**src/rtl/event_rx_decoder_if.sv**
```systemverilog
`default_nettype none
// event_rx_decoder_if -- event word input, decoded-event stream and group/status bundle.
// Revision 1.0

interface event_rx_decoder_if #(
   parameter int ROW_W    = 4,
   parameter int COL_W    = 4,
   parameter int POLARITY = 2,
   parameter int WIDTH    = ROW_W + COL_W + POLARITY,
   parameter int CNT_W    = 8
);
   logic [WIDTH-1:0] data_in_i;
   logic             data_valid_i;
   logic             grp_release_i;
   logic             evt_valid_o;
   logic             evt_ready_i;
   logic [ROW_W-1:0] evt_row_o;
   logic [COL_W-1:0] evt_col_o;
   logic             evt_pol_o;
   logic             evt_last_o;
   logic             grp_done_o;
   logic [CNT_W-1:0] grp_on_cnt_o;
   logic [CNT_W-1:0] grp_off_cnt_o;
   logic             overflow_o;
   logic [CNT_W-1:0] drop_cnt_o;
   logic [CNT_W-1:0] err_cnt_o;
   logic             clear_i;

   modport slave (
      input  data_in_i, data_valid_i, grp_release_i, evt_ready_i, clear_i,
      output evt_valid_o, evt_row_o, evt_col_o, evt_pol_o, evt_last_o,
      output grp_done_o, grp_on_cnt_o, grp_off_cnt_o, overflow_o, drop_cnt_o, err_cnt_o
   );

   modport master (
      output data_in_i, data_valid_i, grp_release_i, evt_ready_i, clear_i,
      input  evt_valid_o, evt_row_o, evt_col_o, evt_pol_o, evt_last_o,
      input  grp_done_o, grp_on_cnt_o, grp_off_cnt_o, overflow_o, drop_cnt_o, err_cnt_o
   );
endinterface

`default_nettype wire

```
**src/rtl/event_rx_decoder.sv**
```systemverilog
`default_nettype none
// event_rx_decoder -- decodes arbiter event words into a show-ahead FIFO and keeps
// per-group ON/OFF counts plus drop/error statistics. Revision 1.0

module event_rx_decoder #(
   parameter int ROW_W    = 4,
   parameter int COL_W    = 4,
   parameter int POLARITY = 2,
   parameter int WIDTH    = ROW_W + COL_W + POLARITY,
   parameter int DEPTH    = 8,
   parameter int CNT_W    = 8
) (
   input wire logic        clk_i,
   input wire logic        reset_i,
   event_rx_decoder_if.slave bus
);

   localparam int               AW       = $clog2(DEPTH);
   localparam logic [AW:0]      FULL_OCC = (AW+1)'(DEPTH);
   localparam logic [AW-1:0]    IDX_ONE  = AW'(1);
   localparam logic [CNT_W-1:0] CNT_MAX  = '1;
   localparam logic [CNT_W-1:0] CNT_ONE  = CNT_W'(1);

   typedef enum logic [0:0] {
      IDLE   = 1'b0,
      ACTIVE = 1'b1
   } state_t;

   typedef struct packed {
      logic [ROW_W-1:0] row;
      logic [COL_W-1:0] col;
      logic             pol;
   } entry_t;

   function automatic logic [CNT_W-1:0] sat_inc(input logic [CNT_W-1:0] v);
      return (v == CNT_MAX) ? v : v + CNT_ONE;
   endfunction

   // Input decode
   logic [ROW_W-1:0]    in_row;
   logic [COL_W-1:0]    in_col;
   logic [POLARITY-1:0] in_pol;
   logic                is_on;
   logic                is_off;
   logic                ev_ok;
   logic                ev_err;

   assign in_row = bus.data_in_i[WIDTH-1 -: ROW_W];
   assign in_col = bus.data_in_i[POLARITY +: COL_W];
   assign in_pol = bus.data_in_i[POLARITY-1:0];
   assign is_on  = (in_pol == POLARITY'(1));
   assign is_off = (in_pol == POLARITY'(2));
   assign ev_ok  = bus.data_valid_i & (is_on | is_off);
   assign ev_err = bus.data_valid_i & ~(is_on | is_off);

   // Group FSM
   state_t state;
   state_t state_nxt;
   logic   grp_close;

   always_ff @(posedge clk_i or negedge reset_i) begin
      if (!reset_i) begin
         state <= IDLE;
      end else begin
         state <= state_nxt;
      end
   end

   always_comb begin
      state_nxt = state;
      grp_close = 1'b0;
      case (state)
         IDLE: begin
            if (ev_ok) begin
               state_nxt = ACTIVE;
            end
         end
         ACTIVE: begin
            if (bus.grp_release_i) begin
               grp_close = 1'b1;
               state_nxt = IDLE;
            end
         end
         default: state_nxt = IDLE;
      endcase
   end

   // Show-ahead FIFO; pointers carry one extra bit to tell full from empty
   entry_t            mem [DEPTH];
   logic [DEPTH-1:0]  last_q;
   logic [AW:0]       wr_ptr;
   logic [AW:0]       rd_ptr;
   logic [AW:0]       occ;
   logic [AW-1:0]     wr_idx;
   logic [AW-1:0]     rd_idx;
   logic [AW-1:0]     newest_idx;
   logic              empty;
   logic              full;
   logic              pop;
   logic              push;
   logic              ev_drop;
   logic              tag_prev;

   assign occ        = wr_ptr - rd_ptr;
   assign wr_idx     = wr_ptr[AW-1:0];
   assign rd_idx     = rd_ptr[AW-1:0];
   assign newest_idx = wr_idx - IDX_ONE;
   assign empty      = (occ == '0);
   assign full       = (occ == FULL_OCC);
   assign pop        = ~empty & bus.evt_ready_i;
   assign push       = ev_ok & (~full | pop);
   assign ev_drop    = ev_ok & full & ~pop;
   // A closing group without a stored coincident event tags the newest queued entry
   assign tag_prev   = grp_close & ~push & ~empty;

   always_ff @(posedge clk_i or negedge reset_i) begin
      if (!reset_i) begin
         wr_ptr <= '0;
         rd_ptr <= '0;
      end else begin
         if (push) begin
            wr_ptr <= wr_ptr + 1'b1;
         end
         if (pop) begin
            rd_ptr <= rd_ptr + 1'b1;
         end
      end
   end

   always_ff @(posedge clk_i) begin
      if (push) begin
         mem[wr_idx] <= '{row: in_row, col: in_col, pol: is_on};
      end
   end

   always_ff @(posedge clk_i or negedge reset_i) begin
      if (!reset_i) begin
         last_q <= '0;
      end else if (push) begin
         last_q[wr_idx] <= grp_close;
      end else if (tag_prev) begin
         last_q[newest_idx] <= 1'b1;
      end
   end

   // Stale storage is masked so the outputs read zero whenever nothing is queued
   assign bus.evt_valid_o = ~empty;
   assign bus.evt_row_o   = empty ? '0   : mem[rd_idx].row;
   assign bus.evt_col_o   = empty ? '0   : mem[rd_idx].col;
   assign bus.evt_pol_o   = empty ? 1'b0 : mem[rd_idx].pol;
   assign bus.evt_last_o  = empty ? 1'b0 : last_q[rd_idx];

   // Group and status counters
   logic [CNT_W-1:0] run_on;
   logic [CNT_W-1:0] run_off;
   logic [CNT_W-1:0] on_nxt;
   logic [CNT_W-1:0] off_nxt;
   logic [CNT_W-1:0] grp_on;
   logic [CNT_W-1:0] grp_off;
   logic [CNT_W-1:0] drop_cnt;
   logic [CNT_W-1:0] err_cnt;
   logic             grp_done;
   logic             overflow;

   assign on_nxt  = (ev_ok & is_on)  ? sat_inc(run_on)  : run_on;
   assign off_nxt = (ev_ok & is_off) ? sat_inc(run_off) : run_off;

   always_ff @(posedge clk_i or negedge reset_i) begin
      if (!reset_i) begin
         run_on   <= '0;
         run_off  <= '0;
         grp_on   <= '0;
         grp_off  <= '0;
         grp_done <= 1'b0;
         overflow <= 1'b0;
         drop_cnt <= '0;
         err_cnt  <= '0;
      end else begin
         grp_done <= grp_close;
         if (grp_close) begin
            grp_on  <= on_nxt;
            grp_off <= off_nxt;
            run_on  <= '0;
            run_off <= '0;
         end else begin
            run_on  <= on_nxt;
            run_off <= off_nxt;
         end
         if (bus.clear_i) begin
            overflow <= 1'b0;
            drop_cnt <= '0;
            err_cnt  <= '0;
         end else begin
            if (ev_drop) begin
               overflow <= 1'b1;
               drop_cnt <= sat_inc(drop_cnt);
            end
            if (ev_err) begin
               err_cnt <= sat_inc(err_cnt);
            end
         end
      end
   end

   assign bus.grp_done_o    = grp_done;
   assign bus.grp_on_cnt_o  = grp_on;
   assign bus.grp_off_cnt_o = grp_off;
   assign bus.overflow_o    = overflow;
   assign bus.drop_cnt_o    = drop_cnt;
   assign bus.err_cnt_o     = err_cnt;

endmodule

`default_nettype wire

```
**src/flat_wrapper.sv**
```systemverilog
// flat-port wrapper written by rule: the top's interface ports become plain ports
module event_rx_decoder_flat 
#(
   parameter int ROW_W    = 4,
   parameter int COL_W    = 4,
   parameter int POLARITY = 2,
   parameter int WIDTH    = ROW_W + COL_W + POLARITY,
   parameter int DEPTH    = 8,
   parameter int CNT_W    = 8
)
  (clk_i, reset_i, bus_data_in_i, bus_data_valid_i, bus_grp_release_i, bus_evt_ready_i, bus_clear_i, bus_evt_valid_o, bus_evt_row_o, bus_evt_col_o, bus_evt_pol_o, bus_evt_last_o, bus_grp_done_o, bus_grp_on_cnt_o, bus_grp_off_cnt_o, bus_overflow_o, bus_drop_cnt_o, bus_err_cnt_o);
  event_rx_decoder_if #(.ROW_W(ROW_W), .COL_W(COL_W), .POLARITY(POLARITY), .WIDTH(WIDTH), .CNT_W(CNT_W)) bus_i ();
  input wire logic clk_i;
  input wire logic reset_i;
  input wire logic [$bits(bus_i.data_in_i)-1:0] bus_data_in_i;
  input wire logic [$bits(bus_i.data_valid_i)-1:0] bus_data_valid_i;
  input wire logic [$bits(bus_i.grp_release_i)-1:0] bus_grp_release_i;
  input wire logic [$bits(bus_i.evt_ready_i)-1:0] bus_evt_ready_i;
  input wire logic [$bits(bus_i.clear_i)-1:0] bus_clear_i;
  output wire logic [$bits(bus_i.evt_valid_o)-1:0] bus_evt_valid_o;
  output wire logic [$bits(bus_i.evt_row_o)-1:0] bus_evt_row_o;
  output wire logic [$bits(bus_i.evt_col_o)-1:0] bus_evt_col_o;
  output wire logic [$bits(bus_i.evt_pol_o)-1:0] bus_evt_pol_o;
  output wire logic [$bits(bus_i.evt_last_o)-1:0] bus_evt_last_o;
  output wire logic [$bits(bus_i.grp_done_o)-1:0] bus_grp_done_o;
  output wire logic [$bits(bus_i.grp_on_cnt_o)-1:0] bus_grp_on_cnt_o;
  output wire logic [$bits(bus_i.grp_off_cnt_o)-1:0] bus_grp_off_cnt_o;
  output wire logic [$bits(bus_i.overflow_o)-1:0] bus_overflow_o;
  output wire logic [$bits(bus_i.drop_cnt_o)-1:0] bus_drop_cnt_o;
  output wire logic [$bits(bus_i.err_cnt_o)-1:0] bus_err_cnt_o;
  assign bus_i.data_in_i = bus_data_in_i;
  assign bus_i.data_valid_i = bus_data_valid_i;
  assign bus_i.grp_release_i = bus_grp_release_i;
  assign bus_i.evt_ready_i = bus_evt_ready_i;
  assign bus_i.clear_i = bus_clear_i;
  assign bus_evt_valid_o = bus_i.evt_valid_o;
  assign bus_evt_row_o = bus_i.evt_row_o;
  assign bus_evt_col_o = bus_i.evt_col_o;
  assign bus_evt_pol_o = bus_i.evt_pol_o;
  assign bus_evt_last_o = bus_i.evt_last_o;
  assign bus_grp_done_o = bus_i.grp_done_o;
  assign bus_grp_on_cnt_o = bus_i.grp_on_cnt_o;
  assign bus_grp_off_cnt_o = bus_i.grp_off_cnt_o;
  assign bus_overflow_o = bus_i.overflow_o;
  assign bus_drop_cnt_o = bus_i.drop_cnt_o;
  assign bus_err_cnt_o = bus_i.err_cnt_o;
  event_rx_decoder #(.ROW_W(ROW_W), .COL_W(COL_W), .POLARITY(POLARITY), .WIDTH(WIDTH), .DEPTH(DEPTH), .CNT_W(CNT_W)) u_core (.clk_i(clk_i), .reset_i(reset_i), .bus(bus_i));
endmodule
```
**config.mk**
```make
export PLATFORM = asap7
export DESIGN_NAME = event_rx_decoder_flat
export DESIGN_NICKNAME = d
export VERILOG_FILES = /design/src/rtl/event_rx_decoder_if.sv /design/src/rtl/event_rx_decoder.sv /design/src/flat_wrapper.sv
export SDC_FILE = /design/constraint.sdc
export NUM_CORES = 1
export LEC_CHECK = 0
export BUFFER_PORTS_ARGS = -buffer_cell BUFx4_ASAP7_75t_R
export CORE_MARGIN = 3
export CORE_UTILIZATION = 50
export CORNER = TC
export DETAILED_ROUTE_END_ITERATION = 10
export MAX_ROUTING_LAYER = M5
export PLACE_DENSITY = 0.81
export SKIP_CTS_REPAIR_TIMING = 1
export SYNTH_ARGS = -nofsm -noshare
export SYNTH_HDL_FRONTEND = slang
export SYNTH_SLANG_ARGS = --single-unit
```
**constraint.sdc**
```tcl
# times in ps, capacitances in fF
create_clock -name clk_i -period 400 [get_ports clk_i]
set_clock_uncertainty 10 [all_clocks]
set_input_delay 60 -clock clk_i [delete_from_list [all_inputs] [get_ports clk_i]]
set_output_delay 60 -clock clk_i [all_outputs]
set_load 1 [all_outputs]
```
-- Word-level counts from Yosys, hierarchy flattened
Memory sizes are Yosys's and may differ from the RTL's.
Index checks and enable logic that the tools add are counted.
- add/sub/neg operators: 8
- multiply operators: 0
- div/mod/pow operators: 0
- order comparisons: 5
- equality and inequality tests: 9
- shift-type cells: 0
- multiplexer cells: 34
- bitwise gates (word level): 19
- reduce and logical (&&, ||, !) cells: 8
- operator list (operator ; number):
    8-bit two-way mux ; 14
    8-bit by 1-bit adder with 8-bit output (second input constant) ; 4
    8-bit equality test (second input constant) ; 4
    1-bit two-way mux ; 13
    3-bit by 4-bit less-than comparator with 1-bit output (second input constant) ; 3
    1-bit bitwise AND ; 10
    4-bit by 1-bit adder with 4-bit output (second input constant) ; 2
    8-bit bitwise mux ; 1
    4-bit two-way mux ; 2
    8-bit bitwise OR ; 1
    1-bit demux with 3-bit select ; 2
    3-bit by 1-bit >= comparator with 1-bit output (second input constant) ; 2
    1-bit inverter ; 6
    2-bit nonzero test ; 3
    4-bit equality test (second input constant) ; 1
    4-bit zero test ; 1
    2-bit != test (second input constant) ; 2
    2-bit AND reduction ; 2
    4-bit subtractor ; 1
    1-bit binary-select mux with 3-bit select ; 1
    3-bit by 1-bit subtractor with 3-bit output (second input constant) ; 1
    2-bit by 1-bit equality test with 1-bit output (second input constant) ; 1
    2-bit equality test (second input constant) ; 1
    1-bit logical AND ; 2
    2 further kinds ; 3
- register bits after elaboration: 67
- latch bits: 0
- bits in writable memories: 72
- bits in read-only memories: 0
- bits of input ports: 16
- memories kept: 1
- memories (memory ; depth ; bits a word ; rd ports ; clocked after memory_dff ; wr ports ; RTL line ; text):
    u_core.mem ; 8 ; 9 ; 1 ; 0 ; 1 ; event_rx_decoder.sv:89 ; entry_t mem [DEPTH];

-- Longest topological paths before layout
Gate-level depths: netlist (run 1).
- depth in word-level cells: 11
- mapped depth: 9

-- Worst setup path after synthesis (run 1)
OpenSTA, ideal clock, no wires.
- kind: register to output
- start point: reg u_core.rd_ptr[1]
- end point: out bus_evt_col_o[0]
- arrival: 251.1 ps
- required time: 330.0 ps
- setup slack: 78.9 ps
- cell stages (with the launch flop): 7
- cells stage by stage: DFFASRHQNx1 > BUFx2 > BUFx2 > NAND2x1 > OA211x2 > OR3x1 > OA211x2
- longest elaborated chain between the ends: 3
- elaborated cells on any way between the ends: 4
- ends and longest elaborated chain (item ; RTL line ; text):
    from (decl) ; event_rx_decoder.sv:92 ; logic [AW:0] rd_ptr;
    from (signal assigned) ; event_rx_decoder.sv:125 ; rd_ptr <= rd_ptr + 1'b1;
    4-bit subtractor ; event_rx_decoder.sv:104 ; assign occ = wr_ptr - rd_ptr;
    4-bit zero test ; event_rx_decoder.sv:108 ; assign empty = (occ == '0);
    4-bit two-way mux * ; event_rx_decoder.sv:149 ; assign bus.evt_col_o = empty ? '0 : mem[rd_idx].col;
    to (decl) ; flat_wrapper.sv:22 ; output wire logic [$bits(bus_i.evt_col_o)-1:0] bus_evt_col_o;
Every way passes the cells marked *; elsewhere a longest branch is shown, timed or not.

-- Worst setup path after layout (run 1)
- start point: reg u_core.rd_ptr[1]
- end point: out bus_evt_row_o[3]
- longest elaborated chain between the ends: 3
- elaborated cells on any way between the ends: 4
- ends and longest elaborated chain (item ; RTL line ; text):
    4-bit subtractor ; event_rx_decoder.sv:104 ;
    4-bit zero test ; event_rx_decoder.sv:108 ;
    4-bit two-way mux * ; event_rx_decoder.sv:148 ; assign bus.evt_row_o = empty ? '0 : mem[rd_idx].row;
    to (decl) ; flat_wrapper.sv:21 ; output wire logic [$bits(bus_i.evt_row_o)-1:0] bus_evt_row_o;
Marks and branches as above.

==> reports/metrics.csv, run 1 <==
stage;metric;value;unit
global_routing;track_usage;7.64;%
worst_setup_path;regToRegEndpoint;u_core.mem[6][1];
die;initial_core_util;51.1;%
logic_synthesis;ys_seq_area_share;45.3;%
timing;worstMarginPinSlew;168;ps
route;ant_nets;0;
die;ios;61;
cells_and_area;fillCellCount;943;
timing;finalSetupViolations;10;
route;wl_m2;767;um
clock_network;clock_latency;88;ps
global_routing;grt_max_degree;68;
power_and_ir_drop;p_per_area;18000;nW/um2
status;status;finished, violations left;
route;wirelength;2110;um
timing;layout_worst_path_cycle_share;103;%
hold_path;worst_hold_path_type;in2async;
flow_run;drv_cap;0;
logic_synthesis;yosys_register_bits;139;
route;route.detailed.drc;0;
timing;relSlewSlack;47.4;%
cells_and_area;multi_input_area;48.1;um2
cells_and_area;design_area;122;um2
placement;gp_congestion;0.589;
cells_and_area;final_cell_mix;AO21x1 (98), INVx1 (97), DFFHQNx1 (72);
timing;finalSetupTns;-80.5;ps
timing;hold_viol_final;0;
worst_setup_path;r2r_slack;33;ps
worst_setup_path;crit_type;reg2out;
placement;hpwl;1400;um
logic_synthesis;yosys_warnings;1;
logic_synthesis;ys_types;37;
worst_setup_path;cp.required;330;ps
clock_network;cts-root-buf;BUFx4;
die;die-area;412;um2
clock_network;cts_tree;built;
worst_setup_path;r2r-start;u_core.rd_ptr[1];
cells_and_area;final_core_util;60.8;%
route;dr_wl_m4;275;um
worst_setup_path;critical_path_depth;7;
power_and_ir_drop;finalPower;0.00220;W
route;firstDrtPassIters;4;
die;die_w;20.3;um
route;avgViaCountPerCell;7.05;
logic_synthesis;avgSynthCellArea;0.135;um2
status;violations;negative setup slack;
clock_network;cts.path.max_buffers;2;
cells_and_area;nets;916;
worst_setup_path;cp_max_fo;8;
cells_and_area;syn_to_final_growth;18.9;%
worst_setup_path;arrival;340;ps
route;wl_m3;1030;um
timing;timing.fmax;2440;MHz
worst_setup_path;worstPathCellList;BUFx6f > BUFx16f > NAND2x2 > OA211x2 > OR3x1 > OA211x2 > BUFx6f;
power_and_ir_drop;max-vdd-ir-drop;6570;uV
worst_setup_path;cp_slowest_cell;DFFASRHQNx1;
die;rows;52;
placement;port_buffers;60;
cells_and_area;drive_gt1_share;29.0;%
worst_setup_path;rr_worst_depth;8;
clock_network;path_clk_slew;18;ps
cells_and_area;seq_area;46.4;um2
worst_setup_path;cp-end-kind;output pin;
logic_synthesis;syn_area;102;um2
route;via_count;7167;
timing;rsz0062_at_grt;yes;
logic_synthesis;async_flop_share;48.2;%
die;core;200;um2
die;die_y;20.3;um
logic_synthesis;syn_inst;760;
global_routing;grt_pass1_wl;3190;um
placement;place_area;112;um2
timing;setup_ws;-10.0;ps
cells_and_area;diodes;0;
global_routing;overflow;0;
clock_network;numCtsBuffers;17;
cells_and_area;mostFrequentLayoutCell;AO21x1;
timing;period_needed;410;ps
route;avgRoutedWirePerCell;2.07;um
global_routing;grt_pass1_vias;6360;
placement;placedCellCount;962;
worst_setup_path;path_buf_inv;3;
worst_setup_path;slowest_delay;60;ps
cells_and_area;final_cells;1017;
timing;finalMaxSlewViolations;0;
power_and_ir_drop;p_leak;97.2;nW
clock_network;cts.sinks;139;
logic_synthesis;yosys_most_used_dff;DFFHQNx1;
route;drt_iter0_drc;230;
worst_setup_path;critPathLaunchType;flip-flop;
worst_setup_path;crit_family;buffers and inverters;
clock_network;htree_levels;4;
registers in the layout, summed over array words and instances (netlist names):
signal,count
u_core.bus.grp_on_cnt_o,8
u_core.run_off,8
u_core.bus.grp_done_o,1
u_core.state,1
u_core.bus.drop_cnt_o,8
u_core.bus.err_cnt_o,8
u_core.wr_ptr,4
u_core.bus.overflow_o,1
u_core.last_q,8
u_core.mem,72
u_core.rd_ptr,4
u_core.bus.grp_off_cnt_o,8
u_core.run_on,8
synthesized netlist by cell type (11+ instances only):
cell type	number	area, um2
AOI21x1	11	1.28
OR4x1	15	1.53
INVx1	97	4.24
NAND2x1	52	4.55
DFFASRHQNx1	67	25.4
AO21x1	98	8.57
AND4x1	11	1.12
AND2x2	22	1.92
NOR2x1	71	6.21
XNOR2x2	15	2.41
AND3x1	28	2.45
DFFHQNx1	72	21.0
OR3x1	18	1.57
BUFx2	42	3.06
OA21x2	28	2.86
OA211x2	40	4.67
OAI21x1	18	2.10
layer usage:
layer / track usage, % / up-vias / part of all wire, %
M6: - / 0 / 0
M2: 12.8 / 3941 / 36
M7: - / - / 0
M4: 3.03 / 41 / 13
M5: 1.23 / 0 / 1.5
M3: 11.5 / 429 / 49
M1: - / 2756 / -
area by class of cell:
type,instances,share of cell area (%)
tap,104,2.49
sequential,139,38.1
timing repair buffer,104,9.38
clock inverter,8,0.527
tie,67,2.41
inverter,97,3.49
clock buffer,24,4.04
multi-input combinational,474,39.6
worst max path at each step:
| stage | start | end | slack, ps |
|---|---|---|---|
| 2_1_floorplan | u_core.rd_ptr[1] | bus_evt_col_o[0] | 79 |
| 3_3_place_gp | u_core.rd_ptr[1] | bus_evt_row_o[2] | 60 |
| 3_5_place_dp | u_core.rd_ptr[1] | bus_evt_row_o[2] | 58 |
| 4_1_cts | u_core.rd_ptr[1] | bus_evt_row_o[2] | -36 |
| 5_1_grt | u_core.rd_ptr[1] | bus_evt_row_o[3] | -22 |
| 6_report | u_core.rd_ptr[1] | bus_evt_row_o[3] | -10 |
report_power, final:
group	internal, W	switching [W]
Clock	0.000263	0.000171
Sequential	0.000628	0.000109
Combinational	0.000584	0.000441
Total	0.00148	0.000721
worst register-to-register path, stage by stage (launching register included):
cell         delay (ps)
DFFASRHQNx1          62
BUFx6f               31
XOR2x2               36
OR5x1                64
BUFx3                37
AND4x1               25
BUFx3                39
NOR2x1               24
AO21x1               20
through the flow:
step	hold WS [ps]	setup slack, ps
detailed placement	42.7	57.6
global placement	41.9	59.8
global route	0.421	-21.7
CTS	-18.4	-36.5
floorplan	28.8	78.9
finish	1.65	-10.0
cells by family (layout without fill, tap and decap cells):
group	Yosys count	after routing	share of synthesized area, %
compound gates	208	208	21.0
xor+xnor	23	23	3.63
buf+inv	147	233	8.11
flops	139	139	45.3
other cells	1	67	0.0427
simple gates	242	243	21.9
Power figures use the tool's default switching activity.
==> inputs of run 2 (changes only) <==
--- a/config.mk
+++ b/config.mk
@@ -5,6 +5,8 @@
 export SDC_FILE = /design/constraint.sdc
 export NUM_CORES = 1
 export LEC_CHECK = 0
+export ABC_AREA = 1
+export ABC_CLOCK_PERIOD_IN_PS = 400
 export BUFFER_PORTS_ARGS = -buffer_cell BUFx4_ASAP7_75t_R
 export CORE_MARGIN = 3
 export CORE_UTILIZATION = 50
==> reports/metrics.csv, run 2 <==
stage;metric;value;unit
status;status;finished, violations left;
status;violations;negative setup slack;
global_routing;overflow;0;
timing;setup_ws;-29.1;ps
clock_network;clock_latency;86;ps
die;die_w;21.0;um
clock_network;cts-root-buf;BUFx4;
cells_and_area;nets;1022;
worst_setup_path;cp.required;330;ps
route;avgRoutedWirePerCell;1.92;um
power_and_ir_drop;p_per_area;17300;nW/um2
worst_setup_path;r2r-start;u_core.wr_ptr[1];
route;via_count;7450;
timing;finalMaxSlewViolations;0;
cells_and_area;final_cell_mix;INVx1 (114), NOR2x1 (95), NAND2x1 (83);
cells_and_area;mostFrequentLayoutCell;INVx1;
cells_and_area;final_core_util;61.4;%
cells_and_area;diodes;0;
worst_setup_path;crit_type;reg2out;
logic_synthesis;async_flop_share;48.2;%
logic_synthesis;syn_area;113;um2
route;ant_nets;0;
cells_and_area;fillCellCount;1059;
cells_and_area;syn_to_final_growth;18.7;%
timing;relSlewSlack;43.0;%
logic_synthesis;synth_comb_area_leader;simple AND/OR/NAND/NOR gates;
logic_synthesis;avgSynthCellArea;0.133;um2
cells_and_area;drive_gt1_share;30.0;%
logic_synthesis;syn_inst;850;
clock_network;htree_levels;4;
logic_synthesis;yosys_most_used_dff;DFFHQNx1;
global_routing;grt_pass1_vias;6685;
global_routing;grt_max_degree;68;
timing;period_needed;429;ps
timing;worstMarginPinSlew;182;ps
die;rows;54;
logic_synthesis;yosysMostFrequentCell;INVx1;
global_routing;grt_pass1_wl;3350;um
worst_setup_path;critPathLaunchType;flip-flop;
route;firstDrtPassIters;3;
worst_setup_path;cp_max_fo;6;
die;initial_core_util;51.7;%
die;die_y;21.0;um
worst_setup_path;regToRegEndpoint;u_core.bus.drop_cnt_o[4];
logic_synthesis;yosys_warnings;1;
cells_and_area;seq_area;46.4;um2
timing;finalSetupViolations;11;
die;ios;61;
worst_setup_path;r2r_slack;6;ps
clock_network;cts.sinks;139;
global_routing;track_usage;7.59;%
clock_network;cts.path.max_buffers;2;
clock_network;numCtsBuffers;17;
route;wirelength;2170;um
global_routing;grt_util_m3;11.4;%
global_routing;use_m4;2.22;%
logic_synthesis;ys_types;33;
route;drt_iter0_drc;181;
placement;place_area;123;um2
placement;gp_congestion;0.563;
route;avgViaCountPerCell;6.62;
timing;timing.fmax;2330;MHz
logic_synthesis;synth-adder-area-share;0;%
route;route.detailed.drc;0;
placement;hpwl;1530;um
global_routing;grt_util_m2;13.3;%
logic_synthesis;ys_seq_area_share;41.2;%
cells_and_area;multi_input_area;56.7;um2
timing;hold_viol_final;0;
worst_setup_path;rr_worst_depth;12;
logic_synthesis;yosys_register_bits;139;
die;core;218;um2
clock_network;path_clk_slew;16;ps
die;die-area;442;um2
global_routing;busiest_layer;M2;
worst_setup_path;cp-end-kind;output pin;
logic_synthesis;synth_compound_area_share;22.2;%
timing;layout_worst_path_cycle_share;107;%
timing;rsz0062_at_grt;yes;
cells_and_area;design_area;134;um2
hold_path;worst_hold_path_type;in2async;
power_and_ir_drop;p_leak;110;nW
placement;port_buffers;60;
logic_synthesis;synth.top_cell.area_share;22.5;%
worst_setup_path;arrival;359;ps
logic_synthesis;synthTopCellsByCount;INVx1 (113), NOR2x1 (97), NAND2x1 (85), OA21x2 (78);
logic_synthesis;synthTopCellsByArea;DFFASRHQNx1 (23%), DFFHQNx1 (19%), NOR2x1 (7.5%), OA21x2 (7.1%), NAND2x1 (6.6%);
power_and_ir_drop;max-vdd-ir-drop;5610;uV
logic_synthesis;synth_xor_area_share;1.99;%
cells_and_area;largest_reg_flops;72;
clock_network;cts_tree;built;
logic_synthesis;yosysTopAreaCell;DFFASRHQNx1;
logic_synthesis;synthSimpleGateAreaFrac;25.8;%
flow_run;drv_cap;0;
cells_and_area;largest-register;u_core.mem;
## run 2: metal layers
| metal | share of wire (%) | wire length, um | up-vias |
|---|---|---|---|
| M6 | 0 | 0 | 0 |
| M3 | 49 | 1060 | 341 |
| M7 | 0 | 0 | - |
| M5 | 2.4 | 51 | 0 |
| M1 | - | - | 2956 |
| M4 | 10 | 216 | 49 |
| M2 | 39 | 836 | 4104 |
## run 2: cells by family after synthesis
family	Yosys count
other	1
flip-flops	139
AND/OR/NAND/NOR	291
AO/OA/AOI/OAI	239
XOR/XNOR	14
buffers and inverters	166
## run 2: how the worst max path moves through the flow
stage / from / endpoint / slack [ps]
floorplan: u_core.rd_ptr[0] / u_core.last_q[4] / 69
global placement: u_core.wr_ptr[1] / bus_evt_last_o / 11
detailed placement: u_core.wr_ptr[1] / u_core.rd_ptr[2] / 3
CTS: u_core.wr_ptr[1] / bus_evt_last_o / -86
global route: u_core.wr_ptr[0] / bus_evt_last_o / -41
finish: u_core.wr_ptr[0] / bus_evt_last_o / -29
## run 2: cell type report
cell class | instances | share of cell area [%]
clock buffer | 25 | 4.72
clock inverter | 6 | 0.599
inverter | 120 | 4.10
multi-input combinational | 545 | 42.4
sequential | 139 | 34.7
tap | 108 | 2.35
tie | 67 | 2.19
timing repair buffer | 116 | 9.01
## run 2: per-stage QoR
step / cells / TNS, ps / worst slack (ps) / total power (W) / hold slack, ps
after floorplan: 916 / 0 / 68.6 / 0.00151 / 28.8
after global placement: 1062 / 0 / 11.1 / 0.00167 / 46.2
after detailed placement: 1062 / 0 / 2.52 / 0.00168 / 46.7
after CTS: 1093 / -914 / -85.9 / 0.00220 / -8.20
after global routing: 1126 / -454 / -41.0 / 0.00239 / 5.01
final: 1126 / -266 / -29.1 / 0.00232 / 0.761
## run 2: report_power, final
group | internal (W) | switching (W) | total [W] | leakage [nW]
clock network | 0.000348 | 0.000178 | 0.000526 | 10.5
registers | 0.000610 | 0.0000856 | 0.000696 | 26.6
logic | 0.000561 | 0.000535 | 0.00110 | 73.3
## run 2: critical path, stage by stage (launching register included)
cell and delay [ps]:
DFFASRHQNx1 86, NAND2x2 24, OAI21x1 20, AOI21x1 23
XOR2x2 42, NAND2x2 29, OA21x2 31, BUFx6f 17
==> inputs of run 3 (changes only) <==
--- a/config.mk
+++ b/config.mk
@@ -9,11 +9,11 @@
 export ABC_CLOCK_PERIOD_IN_PS = 400
 export BUFFER_PORTS_ARGS = -buffer_cell BUFx4_ASAP7_75t_R
 export CORE_MARGIN = 3
-export CORE_UTILIZATION = 50
+export CORE_UTILIZATION = 40
 export CORNER = TC
 export DETAILED_ROUTE_END_ITERATION = 10
 export MAX_ROUTING_LAYER = M5
-export PLACE_DENSITY = 0.81
+export PLACE_DENSITY = 0.7
 export SKIP_CTS_REPAIR_TIMING = 1
 export SYNTH_ARGS = -nofsm -noshare
 export SYNTH_HDL_FRONTEND = slang
==> constraint.sdc (replaced) <==
# times in ps, capacitances in fF
create_clock -name clk_i -period 400 [get_ports clk_i]
set_clock_uncertainty 10 [all_clocks]
set_input_delay 20 -clock clk_i [delete_from_list [all_inputs] [get_ports clk_i]]
set_output_delay 20 -clock clk_i [all_outputs]
set_load 1 [all_outputs]
==> reports/metrics.csv, run 3 (same netlist as run 2, synthesis figures left out) <==
stage;metric;value;unit
cells_and_area;mostFrequentLayoutCell;INVx1;
worst_setup_path;crit_type;reg2out;
cells_and_area;diodes;0;
cells_and_area;final_cells;1159;
power_and_ir_drop;p_seq_share;32.1;%
route;wirelength;2220;um
clock_network;cts.path.max_buffers;2;
worst_setup_path;path_buf_inv;2;
global_routing;grt_pass1_wl;3410;um
cells_and_area;syn_to_final_growth;19.4;%
power_and_ir_drop;max-vdd-ir-drop;4440;uV
power_and_ir_drop;p_per_area;16000;nW/um2
global_routing;grt_max_degree;68;
timing;timing.fmax;2450;MHz
die;core;276;um2
route;firstDrtPassIters;2;
route;avgViaCountPerCell;6.38;
power_and_ir_drop;combinationalPowerShare;49.5;%
placement;port_buffers;60;
timing;hold_viol_final;0;
route;route.detailed.drc;0;
timing;period_needed;409;ps
clock_network;numCtsBuffers;17;
timing;rsz0062_at_grt;yes;
cells_and_area;largest_reg_flops;72;
placement;placedCellCount;1073;
global_routing;track_usage;6.62;%
flow_run;drv_cap;0;
worst_setup_path;arrival;379;ps
placement;hpwl;1550;um
die;rows;61;
clock_network;cts.sinks;139;
worst_setup_path;r2r_slack;9;ps
worst_setup_path;crit_family;flip-flops;
timing;layout_worst_path_cycle_share;102;%
power_and_ir_drop;swShare;37.1;%
timing;setup_ws;-8.89;ps
cells_and_area;fillCellCount;1384;
cells_and_area;largest-register;u_core.mem;
clock_network;clock_latency;85;ps
global_routing;grt_pass1_vias;6529;
timing;relSlewSlack;62.0;%
global_routing;overflow;0;
cells_and_area;nets;1040;
power_and_ir_drop;p_leak;107;nW
worst_setup_path;worstPathCellList;AND2x2 > OAI21x1 > AOI21x1 > XOR2x2 > NAND2x2 > BUFx6f > OA21x2 > BUFx6f;
timing;worstMarginPinSlew;122;ps
worst_setup_path;cp_max_fo;6;
clock_network;cts-root-buf;BUFx4;
power_and_ir_drop;p_sw;0.000801;W
route;ant_nets;0;
worst_setup_path;critPathLaunchType;flip-flop;
timing;finalSetupViolations;10;
worst_setup_path;slowest_delay;85;ps
die;die_y;22.8;um
status;status;finished, violations left;
route;via_count;7398;
route;drt_iter0_drc;97;
placement;gp_congestion;0.572;
power_and_ir_drop;p_int;0.00136;W
clock_network;cts_tree;built;
die;ios;61;
worst_setup_path;cp.required;370;ps
die;die_w;22.8;um
clock_network;path_clk_slew;16;ps
route;avgRoutedWirePerCell;1.91;um
worst_setup_path;cp-end-kind;output pin;
clock_network;htree_levels;4;
cells_and_area;drive_gt1_share;31.4;%
die;die-area;519;um2
hold_path;worst_hold_path_type;in2reg;
cells_and_area;final_cell_mix;INVx1 (113), NOR2x1 (95), NAND2x1 (84);
worst_setup_path;cp_slowest_cell;DFFASRHQNx1;
die;initial_core_util;40.9;%
power_and_ir_drop;pwr-share-clk;18.4;%
worst_setup_path;worst_path_most_repeated_cell;BUFx6f;
placement;post-place-ws;10.5;ps
status;violations;negative setup slack;
timing;finalMaxSlewViolations;0;
run 3: changes by cell type in the layout (fill, tap and decap cells not counted), moves of 2 or more:
| cell | previous run | this run |
|---|---|---|
| NAND2x2 | 18 | 16 |
| NAND3x1 | 25 | 23 |
| NAND3x2 | 2 | 4 |
| INVx2 | 3 | 5 |
| BUFx4f | 1 | 3 |
| BUFx6f | 21 | 19 |
| BUFx24 | 6 | 0 |
| BUFx3 | 35 | 21 |
| CKINVDCx5p33 | 0 | 4 |
| BUFx2 | 10 | 41 |
| INVx5 | 1 | 6 |
| INVx6 | 3 | 1 |
run 3: final cells by class:
type                       count  area (um2)  area share [%]
multi-input combinational    544        56.7            42.2
sequential                   139        46.4            34.5
timing repair buffer         135        13.3            9.90
inverter                     120        5.42            4.03
tap                          122        3.56            2.64
clock buffer                  17        3.37            2.50
tie                           67        2.93            2.18
clock inverter                15        2.81            2.09
run 3: routing by layer:
metal	up-vias	global-route usage, %	wire length [um]	part of all wire (%)
M7	-	-	0	0
M3	287	9.77	1070	48
M1	2990	-	-	-
M4	41	1.74	168	7.6
M5	0	1.25	52	2.3
M2	4080	12.0	923	42
M6	0	-	0	0
run 3: power by group through the flow:
stage / Sequential [W] / Combinational (W) / Clock [W]
global route: 0.000701 / 0.00113 / 0.000415
detailed placement: 0.000707 / 0.000979 / 0
global placement: 0.000707 / 0.000975 / 0
floorplan: 0.000687 / 0.000822 / 0
finish: 0.000693 / 0.00107 / 0.000396
CTS: 0.000695 / 0.000984 / 0.000401
run 3: worst paths after layout:
path,startpoint,to,cells past startpoint
min,bus_data_in_i[0],u_core.run_off[0],6
min reg2reg,u_core.bus.drop_cnt_o[2],u_core.bus.drop_cnt_o[2],1
min in group asynchronous,reset_i,u_core.bus.grp_on_cnt_o[7],6
max,u_core.rd_ptr[1],bus_evt_row_o[0],8
max in group asynchronous,reset_i,u_core.last_q[5],6
max reg2reg,u_core.rd_ptr[1],u_core.mem[3][7],11
run 3: worst min-delay path, delay by kind of cell:
family                 cells  cell delay (ps)
and+or+nand+nor            2               29
buffers and inverters      3               48
AOI/OAI and AO/OA          1               15
run 3: stage by stage:
step	utilization, %	instance area, um2	TNS (ps)	hold slack [ps]	total power [W]
final	48.8	135	-44.8	3.15	0.00216
after global routing	48.8	135	-194	0.262	0.00225
after global placement	44.6	123	0	42.9	0.00168
after floorplan	-	116	0	-11.2	0.00151
after CTS	46.8	129	-447	-49.9	0.00208
after detailed placement	44.6	123	0	43.2	0.00169
